### config.mk
export PLATFORM = asap7
export DESIGN_NAME = input_capture
export DESIGN_NICKNAME = d
export VERILOG_FILES = /design/src/rtl/input_capture_pkg.sv /design/src/rtl/cap_fifo.sv /design/src/rtl/input_capture.sv
export SDC_FILE = /design/constraint.sdc
export NUM_CORES = 1
export LEC_CHECK = 0
export ABC_AREA = 1
export BUFFER_PORTS_ARGS = -buffer_cell BUFx2_ASAP7_75t_R
export CORE_ASPECT_RATIO = 0.8
export CORE_MARGIN = 1.5
export CORE_UTILIZATION = 63
export CORNER = WC
export CTS_BUF_LIST = BUFx8_ASAP7_75t_R
export CTS_CLUSTER_SIZE = 10
export DETAILED_ROUTE_END_ITERATION = 6
export PLACE_DENSITY_LB_ADDON = 0.3
export SLEW_MARGIN = 20
export SYNTH_ARGS = -nofsm -noshare
export SYNTH_HDL_FRONTEND = slang
export SYNTH_SLANG_ARGS = --single-unit
### constraint.sdc
# times in ps, capacitances in fF
create_clock -name clk -period 521 [get_ports clk]
set_input_delay 156.3 -clock clk [delete_from_list [all_inputs] [get_ports clk]]
set_output_delay 156.3 -clock clk [all_outputs]
set_load 1 [all_outputs]
### src/rtl/input_capture_pkg.sv
// input_capture_pkg: shared constants and entry layout for the input capture block
package input_capture_pkg;

    localparam logic [1:0] EDGE_OFF  = 2'b00;
    localparam logic [1:0] EDGE_RISE = 2'b01;
    localparam logic [1:0] EDGE_FALL = 2'b10;
    localparam logic [1:0] EDGE_BOTH = 2'b11;

    localparam int SYNC_STAGES = 2;

    // Entry layout at the default widths; the FIFO stores the same fields packed as {stamp, ovf, rising}
    typedef struct packed {
        logic [31:0] stamp;
        logic [7:0]  ovf;
        logic        rising;
    } cap_entry_t;

endpackage

### src/rtl/cap_fifo.sv
// cap_fifo: synchronous FIFO with a registered head, level and full; accepts push+pop when full
module cap_fifo #(
    parameter int WIDTH = 8,
    parameter int DEPTH = 4
) (
    input  logic                     clk,
    input  logic                     reset_n,
    input  logic                     push_i,
    input  logic [WIDTH-1:0]         din_i,
    input  logic                     pop_i,
    output logic [WIDTH-1:0]         head_o,
    output logic                     valid_o,
    output logic                     full_o,
    output logic [$clog2(DEPTH):0]   level_o
);

    localparam int AW = $clog2(DEPTH);

    logic [WIDTH-1:0] mem_q [DEPTH];
    logic [AW-1:0]    wr_ptr_q, wr_ptr_d, rd_ptr_q, rd_ptr_d;
    logic [AW:0]      level_q, level_d, after_pop;
    logic [WIDTH-1:0] head_q, head_d;
    logic             do_pop;

    // Next pointers/level; the head reloads from the entry that will be oldest after this cycle
    always_comb begin
        do_pop    = pop_i & (|level_q);
        after_pop = level_q - (AW+1)'(do_pop);
        wr_ptr_d  = wr_ptr_q + AW'(push_i);
        rd_ptr_d  = rd_ptr_q + AW'(do_pop);
        level_d   = after_pop + (AW+1)'(push_i);
        head_d    = ~|after_pop ? (push_i ? din_i : head_q) : mem_q[rd_ptr_d];
    end

    // Storage array, written at the tail; never read back in the push cycle
    always_ff @(posedge clk) begin
        if (push_i) mem_q[wr_ptr_q] <= din_i;
    end

    // Pointer, level and head registers
    always_ff @(posedge clk or negedge reset_n) begin
        if (!reset_n) begin
            wr_ptr_q <= '0;
            rd_ptr_q <= '0;
            level_q  <= '0;
            head_q   <= '0;
        end else begin
            wr_ptr_q <= wr_ptr_d;
            rd_ptr_q <= rd_ptr_d;
            level_q  <= level_d;
            head_q   <= head_d;
        end
    end

    assign head_o  = head_q;
    assign valid_o = |level_q;
    assign full_o  = level_q == (AW+1)'(DEPTH);
    assign level_o = level_q;

endmodule

### src/rtl/input_capture.sv
// input_capture: timestamps edges of an async input against the timer and queues them for a consumer
module input_capture
    import input_capture_pkg::*;
#(
    parameter int COUNTER_SIZE = 32,
    parameter int FIFO_DEPTH   = 4,
    parameter int OVF_BITS     = 8
) (
    input  logic                          clk,
    input  logic                          reset_n,
    input  logic                          enable,
    input  logic [1:0]                    edge_mode,
    input  logic                          cap_in,
    input  logic [COUNTER_SIZE-1:0]       timebase,
    input  logic                          timebase_ovf,
    input  logic                          rd_ready,
    input  logic                          clear_lost,
    output logic                          rd_valid,
    output logic [COUNTER_SIZE-1:0]       rd_stamp,
    output logic [OVF_BITS-1:0]           rd_ovf,
    output logic                          rd_rising,
    output logic [$clog2(FIFO_DEPTH):0]   level,
    output logic                          lost
);

    localparam int EW = COUNTER_SIZE + OVF_BITS + 1;

    logic [SYNC_STAGES-1:0] sync_q;
    logic                   s3_q;
    logic [1:0]             prime_cnt_q;
    logic [OVF_BITS-1:0]    acc_q, acc_d;
    logic                   lost_q, lost_d;
    logic                   primed, rise, fall, evt, pop, accept, drop, full;
    logic [EW-1:0]          head;

    assign primed = &prime_cnt_q;

    // Edge detection, FIFO handshake, overflow accumulator and sticky lost flag
    always_comb begin
        rise   = sync_q[SYNC_STAGES-1] & ~s3_q;
        fall   = ~sync_q[SYNC_STAGES-1] & s3_q;
        evt    = primed & enable &
                 ((rise & (edge_mode == EDGE_RISE || edge_mode == EDGE_BOTH)) |
                  (fall & (edge_mode == EDGE_FALL || edge_mode == EDGE_BOTH)));
        pop    = rd_valid & rd_ready;
        accept = evt & (~full | pop);
        drop   = evt & full & ~pop;
        acc_d  = accept ? OVF_BITS'(timebase_ovf) :
                 (timebase_ovf & ~&acc_q) ? acc_q + OVF_BITS'(1) : acc_q;
        lost_d = drop | (lost_q & ~clear_lost);
    end

    // Synchronizer, history flop, priming counter, accumulator and lost register
    always_ff @(posedge clk or negedge reset_n) begin
        if (!reset_n) begin
            sync_q      <= '0;
            s3_q        <= 1'b0;
            prime_cnt_q <= '0;
            acc_q       <= '0;
            lost_q      <= 1'b0;
        end else begin
            sync_q      <= {sync_q[SYNC_STAGES-2:0], cap_in};
            s3_q        <= sync_q[SYNC_STAGES-1];
            prime_cnt_q <= primed ? prime_cnt_q : prime_cnt_q + 2'd1;
            acc_q       <= acc_d;
            lost_q      <= lost_d;
        end
    end

    cap_fifo #(.WIDTH(EW), .DEPTH(FIFO_DEPTH)) u_fifo (
        .clk     (clk),
        .reset_n (reset_n),
        .push_i  (accept),
        .din_i   ({timebase, acc_q, rise}),
        .pop_i   (rd_ready),
        .head_o  (head),
        .valid_o (rd_valid),
        .full_o  (full),
        .level_o (level)
    );

    assign rd_stamp  = head[EW-1 -: COUNTER_SIZE];
    assign rd_ovf    = head[OVF_BITS:1];
    assign rd_rising = head[0];
    assign lost      = lost_q;

endmodule

# Yosys cells after proc, flatten, opt, wreduce, memory -nomap -nowiden

Memory sizes are Yosys's and may differ from the RTL's.
Index checks and enable logic that the tools add are counted.
W data, S select, Z words.

Add/sub/neg operators: 6
Reduce and logical (&&, ||, !) cells: 9
Multiplexer cells: 6
Equal/unequal tests: 4
Bitwise operators: 20

Operators by type and width:

| cell                  | count |
|---|---|
| $mux W41              | 2 |
| $mux W8               | 2 |
| $and A1 B1 Y1         | 12 |
| $add A8 B1 Y8 const B | 1 |
| $reduce_and A8 Y1     | 1 |
| $reduce_or A3 Y1      | 2 |
| $not A1 Y1            | 5 |
| $add A2 B1 Y2         | 2 |
| $eq A2 B2 Y1 const B  | 2 |
| $reduce_bool A2 Y1    | 2 |
| $add A3 B1 Y3         | 1 |
| $eq A3 B3 Y1 const B  | 1 |
| $or A1 B1 Y1          | 3 |
| $sub A3 B1 Y3         | 1 |
| $add A2 B1 Y2 const B | 1 |
| $eq A2 B1 Y1 const B  | 1 |
| $logic_or A1 B1 Y1    | 2 |
| $mux W1               | 2 |
| $reduce_and A2 Y1     | 1 |
| $logic_not A1 Y1      | 1 |

Logic and storage cells: 55
RAM bits: 164
Input bits: 41
Memories kept: 1
Register bits after elaboration: 62
Output and inout bits: 46

Memories:

| name         | words | bits a word | read ports | clocked after memory_dff | wr ports | line           | text |
|---|---|---|---|---|---|---|---|
| u_fifo.mem_q | 4     | 41          | 1          | 0                        | 1        | cap_fifo.sv:19 | `logic [WIDTH-1:0] mem_q [DEPTH];` |

# Longest topological paths before layout

Gate-level depths: netlist of run 1.

Word-level depth: 8
Gate-level depth with buffers: 10
Mapped depth without buffers: 9

# Hierarchy

A second synthesis of run 1 with hierarchy kept.

Cells, all modules: 1323
Area, all modules: 168.501 µm²

By module, submodules not included:

| module        | cells each | area each (µm²) | instances |
|---|---|---|---|
| cap_fifo      | 1239       | 156.210         | 1 |
| input_capture | 84         | 12.291          | 1 |

# Worst setup path after synthesis of run 1

Ideal clock, no wire load.

Path kind: register -> register
From: reg u_fifo.level_q[1] (netlist: u_fifo.level_o[1])
To: reg u_fifo.head_q[0] (netlist: u_fifo.head_o[0])
Data arrival time: 414.6 ps
Data required time: 483.6 ps
Stages on the path, launching flop included: 10
Slack: 69.0 ps
Cell sequence: DFFASRHQNx1 > NAND2x1 > OAI21x1 > NOR2x2 > NOR2x1 > BUFx3 > BUFx3 > NOR2x1 > NOR3x1 > OAI21x1

Cells in the longest elaborated chain, start to end: 5

Ends and longest elaborated chain:

| what                                             | line                                                     | text |
|---|---|---|
| from (decl)                                      | cap_fifo.sv:21                                           | `logic [AW:0] level_q, level_d, after_pop;` |
| from (signal assigned)                           | cap_fifo.sv:50                                           | `level_q <= level_d;` |
| $reduce_or A3 Y1 or $eq A3 B3 Y1 (tied branches) | cap_fifo.sv:27, cap_fifo.sv:56, cap_fifo.sv:57           |  |
| $and A1 B1 Y1 or $not A1 Y1 (tied branches)      | cap_fifo.sv:27, input_capture.sv:45, input_capture.sv:46 |  |
| $add A2 B1 Y2 (tied with other cells)            | cap_fifo.sv:30                                           | `rd_ptr_d = rd_ptr_q + AW'(do_pop);` |
| $mem_v2 Z4 W41 (tied with other cells)           | -                                                        |  |
| $mux W41 or $reduce_bool A2 Y1 (tied branches)   | -                                                        |  |
| to (signal assigned)                             | cap_fifo.sv:46                                           | `head_q <= '0;` |
| to (signal assigned)                             | cap_fifo.sv:51                                           | `head_q <= head_d;` |
| to (decl)                                        | cap_fifo.sv:22                                           | `logic [WIDTH-1:0] head_q, head_d;` |

Several ways; a longest one is shown, not always the timed one.
A chain may end at the register's enable or synchronous reset.

# Worst setup path in the final report of run 1

From: reg u_fifo.level_q[2] (netlist: u_fifo.level_o[2])
To: out rd_valid

Cells in the longest elaborated chain, start to end: 1

Ends and longest elaborated chain:

| what             | line                | text |
|---|---|---|
| $reduce_or A3 Y1 | cap_fifo.sv:56      | `assign valid_o = \|level_q;` |
| to (decl)        | input_capture.sv:18 | `output logic rd_valid,` |

Every way passes these cells.

==> impl_results.md, run 1 <==
* Outcome: finished clean
* Proportion of layout cells with a drive suffix above 1 at 0.1530
* Reg2reg start: u_fifo.level_o[1]$_DFF_PN0_
* CP max-delay cell: DFFASRHQNx1
* 1st-iter DRT viols at roughly 130
* Placement-stage cell area at 193.5 um^2
* Post-route antenna net violation count at 0
* Commonest non-fill, non-tap cell in the layout: OAI21x1
* Std-Cell Rows at 56
* End point of the critical path: rd_valid
* Number of I/O pins at 87
* Crit. End Element: output pin
* Slew Limit Fails at 0
* Clock Tree Buf Depth at 3
* Die width at between 20 and 25 um
* Unrepaired setup endpoints after global routing: false
* Clock skew at roughly 7.6 ps
* Routed vias/inst at 7.082
* Critical path arrival at 332 ps
* DP HPWL at about 2300 um
* Most frequent cells in the layout: OAI21x1 (419), INVx1 (272), NOR2x1 (180)
* Drt total wl at 3465 um
* Largest family of logic cells by synthesized area: compound AO/OA/AOI/OAI gates
* Setup CP Type: register to output pin
* Final Hold Fails at 0
* Max_slew headroom at 0.4290
* Root Buffer: BUFx8
* Post-synthesis sequential area ratio at 0.3884
* CTS Sinks at 226
* Critical Path Start: u_fifo.level_o[2]$_DFF_PN0_
* GRT Overall Usage at 0.1043
* Adder-cell share of the synthesized area at 0
* Largest net degree at the start of global routing at 43
* Core ar. at 288.2 um^2
* Data required, critical path at between 300 and 400 ps
* VDD IR max at between 4000 and 5000 uV
* Max stage delay on crit path at between 100 and 150 ps
* Clock latency on the worst-skew pair at ~120 ps
* Resized cells post-CTS at 0
* Hold/Removal Path Class: input port to register
* Period utilization at 0.9378
* Critical path launch point type: register
* Routed WL per cell at 2.030 um
* TritonCTS clock tree: done
* GRT Residual Overflow at 0
* Initial Util at 0.6371
* Cell Int Power at between 1 and 1.5 mW
* Via count at 12090
* XOR/XNOR Fraction of Synth Area at 0.006987
* Tot Pwr at 2.375 mW
* Cell Area, Synth at 183.6 um^2
* Crit-path cells: NAND3x1 > BUFx2
* Pwr Density at 11880 nW/um^2
* Vias in the first global route at around 11000
* Fin Setup TNS at 0 ps
* Mapped Avg Cell Area at around 0.13 um^2
* NumNets Final at approximately 1600
* DRC at 0
* P&R area growth vs syn at 8.901%
* #FFs+latches synth at approximately 230
* Post-CTS Hold Fix Bufs at 0
* Simple-Gate Fraction of Synth Area at 0.1964
* Worst Path Max Fanout at 5
* Post-CTS setup repair buffer count at 0
* Sequential Power Share at 0.357
* Clock group share of total power at 0.130
* Flop-to-flop setup slack at between 40 and 50 ps
* Final instance area at between 150 and 200 um^2
* Die H at roughly 18 um
* Sw Pwr at ~1000 uW
* Number of port buffers at 86
* Leak Pwr at roughly 2100 nW
* Post-synth cell types at 25
* Ys Warns at 1
* Complex-gate fraction of the synthesized area at 0.3003
* Min cycle time layout at between 400 and 500 ps
* H-Tree Depth at 1
* Ys flop type: DFFHQNx1
* Reg2reg path depth at 9
* GPL Wtd Cong at 0.5497
* Mapped Cells at 1449
* Switching part of the total at 0.4208
* Cts bufs inserted at 28
* Max Cap Violations at 0
* Die area at roughly 400 um^2
* R2R Path End: u_fifo.mem_q[3][27]$_DFFE_PP_
* First-pass GRT wire length at around 5600 um
* FFs w/ async S/R, synth at 0.2743
* Comb pwr share at 0.512
* DRT Pass-1 Iters at 3
* Clock transition at path regs at ~22 ps
* Final setup vio count at 0
* Worst-margin pin slew at around 180 ps
* Fmax at 2047 MHz
* Inserted Diodes at 0
[metal layers]
layer / track usage / wire [um]
M2: 0.2529 / 1281
M3: 0.2155 / 1719
M4: 0.01899 / 373
M5: 0.01868 / 91
M6: 0 / 0
M7: 0 / 0
[stage by stage]
stage | std cells | utilization | setup WS, ps | hold slack, ps
after floorplan | 1510 | - | 68.96 | 67.23
after global placement | 1656 | 0.6713 | 8.805 | 67.35
after detailed placement | 1656 | 0.6713 | 7.298 | 68.51
after CTS | 1707 | 0.6938 | 30.11 | 35.38
after global routing | 1707 | 0.6938 | 21.11 | 31.58
final | 1707 | 0.6938 | 32.40 | 38.30
[cell usage after synthesis (6+ instances only)]
cell type / instances / area (um^2)
AND2x2: 44 / 3.849
AOI21x1: 43 / 5.016
BUFx2: 71 / 5.176
BUFx3: 35 / 3.062
DFFASRHQNx1: 62 / 23.50
DFFHQNx1: 164 / 47.82
INVx1: 258 / 11.28
NAND2x1: 92 / 8.048
NOR2x1: 180 / 15.75
NOR3x1: 41 / 6.576
OA21x2: 8 / 0.8165
OAI21x1: 419 / 48.87
OR3x1: 6 / 0.5249
XOR2x2: 8 / 1.283
[power groups by stage]
stage,clock network (mW),registers (mW),logic [mW]
final,0.310,0.848,1.22
after global routing,0.326,0.859,1.29
after CTS,0.312,0.848,1.22
after detailed placement,0,0.861,1.22
after global placement,0,0.859,1.20
after floorplan,0,0.846,1.06
[critical path, delay by kind of cell (launching register included)]
family	cells	cell delay [ps]
flops	1	121
buf+inv	1	40
simple gates	1	53
[area by class of cell]
type                            count  area, um^2
Clock buffer                       32       5.599
Clock inverter                     19      0.8894
Fill cell                        1515       88.25
Inverter                          260       11.46
Multi-Input combinational cell    855       92.50
Sequential cell                   226       71.33
Tap cell                          112       3.266
Tie cell                           62       2.712
Timing Repair Buffer              141       12.22
[worst min path at each step]
| stage | from | endpoint | cells past startpoint | slack [ps] |
|---|---|---|---|---|
| 2_1_floorplan | sync_q[0]$_DFF_PN0_ | sync_q[1]$_DFF_PN0_ | 1 | 67 |
| 3_3_place_gp | sync_q[0]$_DFF_PN0_ | sync_q[1]$_DFF_PN0_ | 1 | 67 |
| 3_5_place_dp | sync_q[0]$_DFF_PN0_ | sync_q[1]$_DFF_PN0_ | 1 | 69 |
| 4_1_cts | cap_in | sync_q[0]$_DFF_PN0_ | 1 | 35 |
| 5_1_grt | cap_in | sync_q[0]$_DFF_PN0_ | 1 | 32 |
| 6_report | cap_in | sync_q[0]$_DFF_PN0_ | 1 | 38 |
[state kept, by name, indices dropped and copies added, names as in the netlist, 2 cells and up]
| signal | count |
|---|---|
| prime_cnt_q | 2 |
| sync_q | 2 |
| u_fifo.mem_q | 164 |
| u_fifo.head_o | 41 |
| u_fifo.rd_ptr_q | 2 |
| u_fifo.level_o | 3 |
| acc_q | 8 |
| u_fifo.wr_ptr_q | 2 |
[cell families after synthesis]
logic type             count (synthesis)
buffers and inverters                367
AND/OR/NAND/NOR                      373
flip-flops                           226
other                                  1
AO/OA/AOI/OAI                        474
XOR/XNOR                               8
No activity file was read; power rests on OpenSTA's default activity.
==> inputs of run 2 (changes only) <==
Settings changed: GPL_TIMING_DRIVEN set to 0.
==> run 2 against run 1 <==
- sequential power is 0.7% lower
- non-clock buffer count is 59 higher
- routed wire length is 4.4% higher
- count of clock-buffer cells in the layout is 1 higher
- largest power group unchanged
- highest routed layer unchanged
==> impl_results.md, run 2 (synthesized netlist as in run 1, its figures left out) <==
* Outcome: finished clean (unchanged)
* DRT Pass-1 Iters at 3 (unchanged)
* NumNets Final at 1674 (was 1615)
* Reg2reg start: u_fifo.level_o[0]$_DFF_PN0_ (was u_fifo.level_o[1]$_DFF_PN0_)
* Most frequent cells in the layout: OAI21x1 (419), INVx1 (275), NOR2x1 (180) (was OAI21x1 (419), INVx1 (272), NOR2x1 (180))
* Worst Path Max Fanout at 10 (was 5)
* Fmax at 1978 MHz (was 2047 MHz)
* Critical path arrival at 598 ps (was 332 ps)
* Number of port buffers at 86 (unchanged)
* Via count at 12350 (was 12090)
* Tot Pwr at 2.406 mW (was 2.375 mW)
* TritonCTS clock tree: done (unchanged)
* Clock skew at 11.03 ps (was 7.642 ps)
* GRT Overall Usage at 0.1089 (was 0.1043)
* Slew Limit Fails at 0 (unchanged)
* Hold/Removal Path Class: input port to register (unchanged)
* 1st-iter DRT viols at 160 (was 133)
* Max Cap Violations at 0 (unchanged)
* DP HPWL at 2589 um (was 2338 um)
* Hold Path Origin: cap_in (unchanged)
* Period utilization at 0.9701 (was 0.9378)
* H-Tree Depth at 1 (unchanged)
* Reg2reg path depth at 9 (unchanged)
* Clock transition at path regs at 23 ps (was 22 ps)
* Crit-path cells: NAND2x1 > NOR2x1 > AND2x2 > INVx2 > NAND2x1 > OR3x1 > BUFx2 > BUFx2 > OAI21x1 (was NAND3x1 > BUFx2)
* Data required, critical path at 614 ps (was 365 ps)
* Number of I/O pins at 87 (unchanged)
* Critical path launch point type: register (unchanged)
* Flop-to-flop setup slack at 16 ps (was 43 ps)
* Crit. End Element: register (was output pin)
* M4 wire len at 369 um (was 373 um)
* Worst hold endpoint: sync_q[0]$_DFF_PN0_ (unchanged)
* Placement-stage cell area at 196.4 um^2 (was 193.5 um^2)
* R2R Path End: u_fifo.mem_q[3][0]$_DFFE_PP_ (was u_fifo.mem_q[3][27]$_DFFE_PP_)
* Max stage delay on crit path at 116 ps (was 122 ps)
* GPL Wtd Cong at 0.5662 (was 0.5497)
* Root Buffer: BUFx8 (unchanged)
* Largest net degree at the start of global routing at 25 (was 43)
* Die width at 22.09 um (unchanged)
* Proportion of layout cells with a drive suffix above 1 at 0.1819 (was 0.1530)
* P&R area growth vs syn at 10.82% (was 8.901%)
* Pwr Density at 11830 nW/um^2 (was 11880 nW/um^2)
* Die H at 18.27 um (unchanged)
* CP max-delay cell: DFFASRHQNx1 (unchanged)
* Min cycle time layout at 505.4 ps (was 488.6 ps)
* Post-route antenna net violation count at 0 (unchanged)
* Resized cells post-CTS at 0 (unchanged)
* Max reg flops at 164 (unchanged)
* Setup CP Type: register to register (was register to output pin)
* Routed vias/inst at 6.991 (was 7.082)
* Std-Cell Rows at 56 (unchanged)
* VDD IR max at 5223 uV (was 4499 uV)
* Inserted Diodes at 0 (unchanged)
* Initial Util at 0.6371 (unchanged)
* Clock latency on the worst-skew pair at 120 ps (was 118 ps)
* M3 WL at 1726 um (was 1719 um)
* DRT M2 WL at 1405 um (was 1281 um)
* Clock Tree Buf Depth at 3 (unchanged)
* Cts bufs inserted at 28 (unchanged)
* Drt total wl at 3619 um (was 3465 um)
* Worst hold path depth at 1 (unchanged)
* Final setup vio count at 0 (unchanged)
* Largest reg by FF count: u_fifo.mem_q (unchanged)
* Max_slew headroom at 0.6323 (was 0.4290)
* Worst-margin pin slew at 117.7 ps (was 182.7 ps)
* Final Hold Fails at 0 (unchanged)
* Post-CTS setup repair buffer count at 0 (unchanged)
* Routed WL per cell at 2.048 um (was 2.030 um)
* DRC at 0 (unchanged)
* CTS Sinks at 226 (unchanged)
* Die area at 403.5 um^2 (unchanged)
* Final instance area at 203.5 um^2 (was 200.0 um^2)
* Vias in the first global route at 11490 (was 10980)
* GRT Residual Overflow at 0 (unchanged)
* Core ar. at 288.2 um^2 (unchanged)
* Leak Pwr at 2176 nW (was 2134 nW)
* Post-CTS Hold Fix Bufs at 0 (unchanged)
* Commonest non-fill, non-tap cell in the layout: OAI21x1 (unchanged)
* First-pass GRT wire length at 5792 um (was 5580 um)
[run 2: how the worst max path moves through the flow]
stage                                      from  depth (start not counted)                             to  slack [ps]
global route        u_fifo.level_o[0]$_DFF_PN0_                          9  u_fifo.mem_q[3][10]$_DFFE_PP_          -1
CTS                 u_fifo.level_o[1]$_DFF_PN0_                          9  u_fifo.head_o[39]$_DFFE_PN0P_           8
detailed placement                     rd_ready                          9  u_fifo.head_o[39]$_DFFE_PN0P_         -27
floorplan           u_fifo.level_o[1]$_DFF_PN0_                          9   u_fifo.head_o[0]$_DFFE_PN0P_          69
finish              u_fifo.level_o[0]$_DFF_PN0_                          9   u_fifo.mem_q[3][0]$_DFFE_PP_          16
global placement                       rd_ready                          9   u_fifo.head_o[0]$_DFFE_PN0P_         -22
[run 2: cell type report]
class	count	area [um^2]
tie cells	62	2.712
clock buffers	33	5.774
flip-flops and latches	226	71.33
fillers	1494	84.72
well taps	112	3.266
inverters	260	11.40
repair buffers	93	7.246
multi-input cells	855	92.50
plain buffers	107	8.354
clock inverters	19	0.9185
[run 2: critical path, delay by kind of cell, from the launching register on]
family / cells / cell delay (ps)
DFF: 1 / 116
buffers and inverters: 3 / 131
AOI/OAI and AO/OA: 1 / 28
and+or+nand+nor: 5 / 200
[run 2: metal layers]
| layer | vias up | GRT usage | part of all wire |
|---|---|---|---|
| M1 | 4837 | - | - |
| M2 | 6729 | 0.2710 | 0.39 |
| M3 | 682 | 0.2141 | 0.48 |
| M4 | 105 | 0.02449 | 0.10 |
| M5 | 0 | 0.02222 | 0.032 |
| M6 | 0 | 0 | 0 |
| M7 | - | 0 | 0 |
[run 2: per-stage QoR]
stage | instances | setup slack, ps | utilization | setup TNS (ps) | hold WS (ps)
3_5_place_dp | 1710 | -27.22 | 0.6816 | -1331 | 68.65
4_1_cts | 1762 | 7.556 | 0.7048 | 0 | 33.91
6_report | 1767 | 15.56 | 0.7060 | 0 | 35.27
2_1_floorplan | 1510 | 68.96 | - | 0 | 67.23
3_3_place_gp | 1708 | -21.58 | 0.6794 | -859.1 | 67.36
5_1_grt | 1767 | -1.327 | 0.7060 | -2.361 | 29.53
[run 2: report_power, final]
group / total [mW] / switching, mW / internal (mW)
logic: 1.25 / 0.768 / 0.477
clock network: 0.317 / 0.144 / 0.173
registers: 0.842 / 0.100 / 0.741
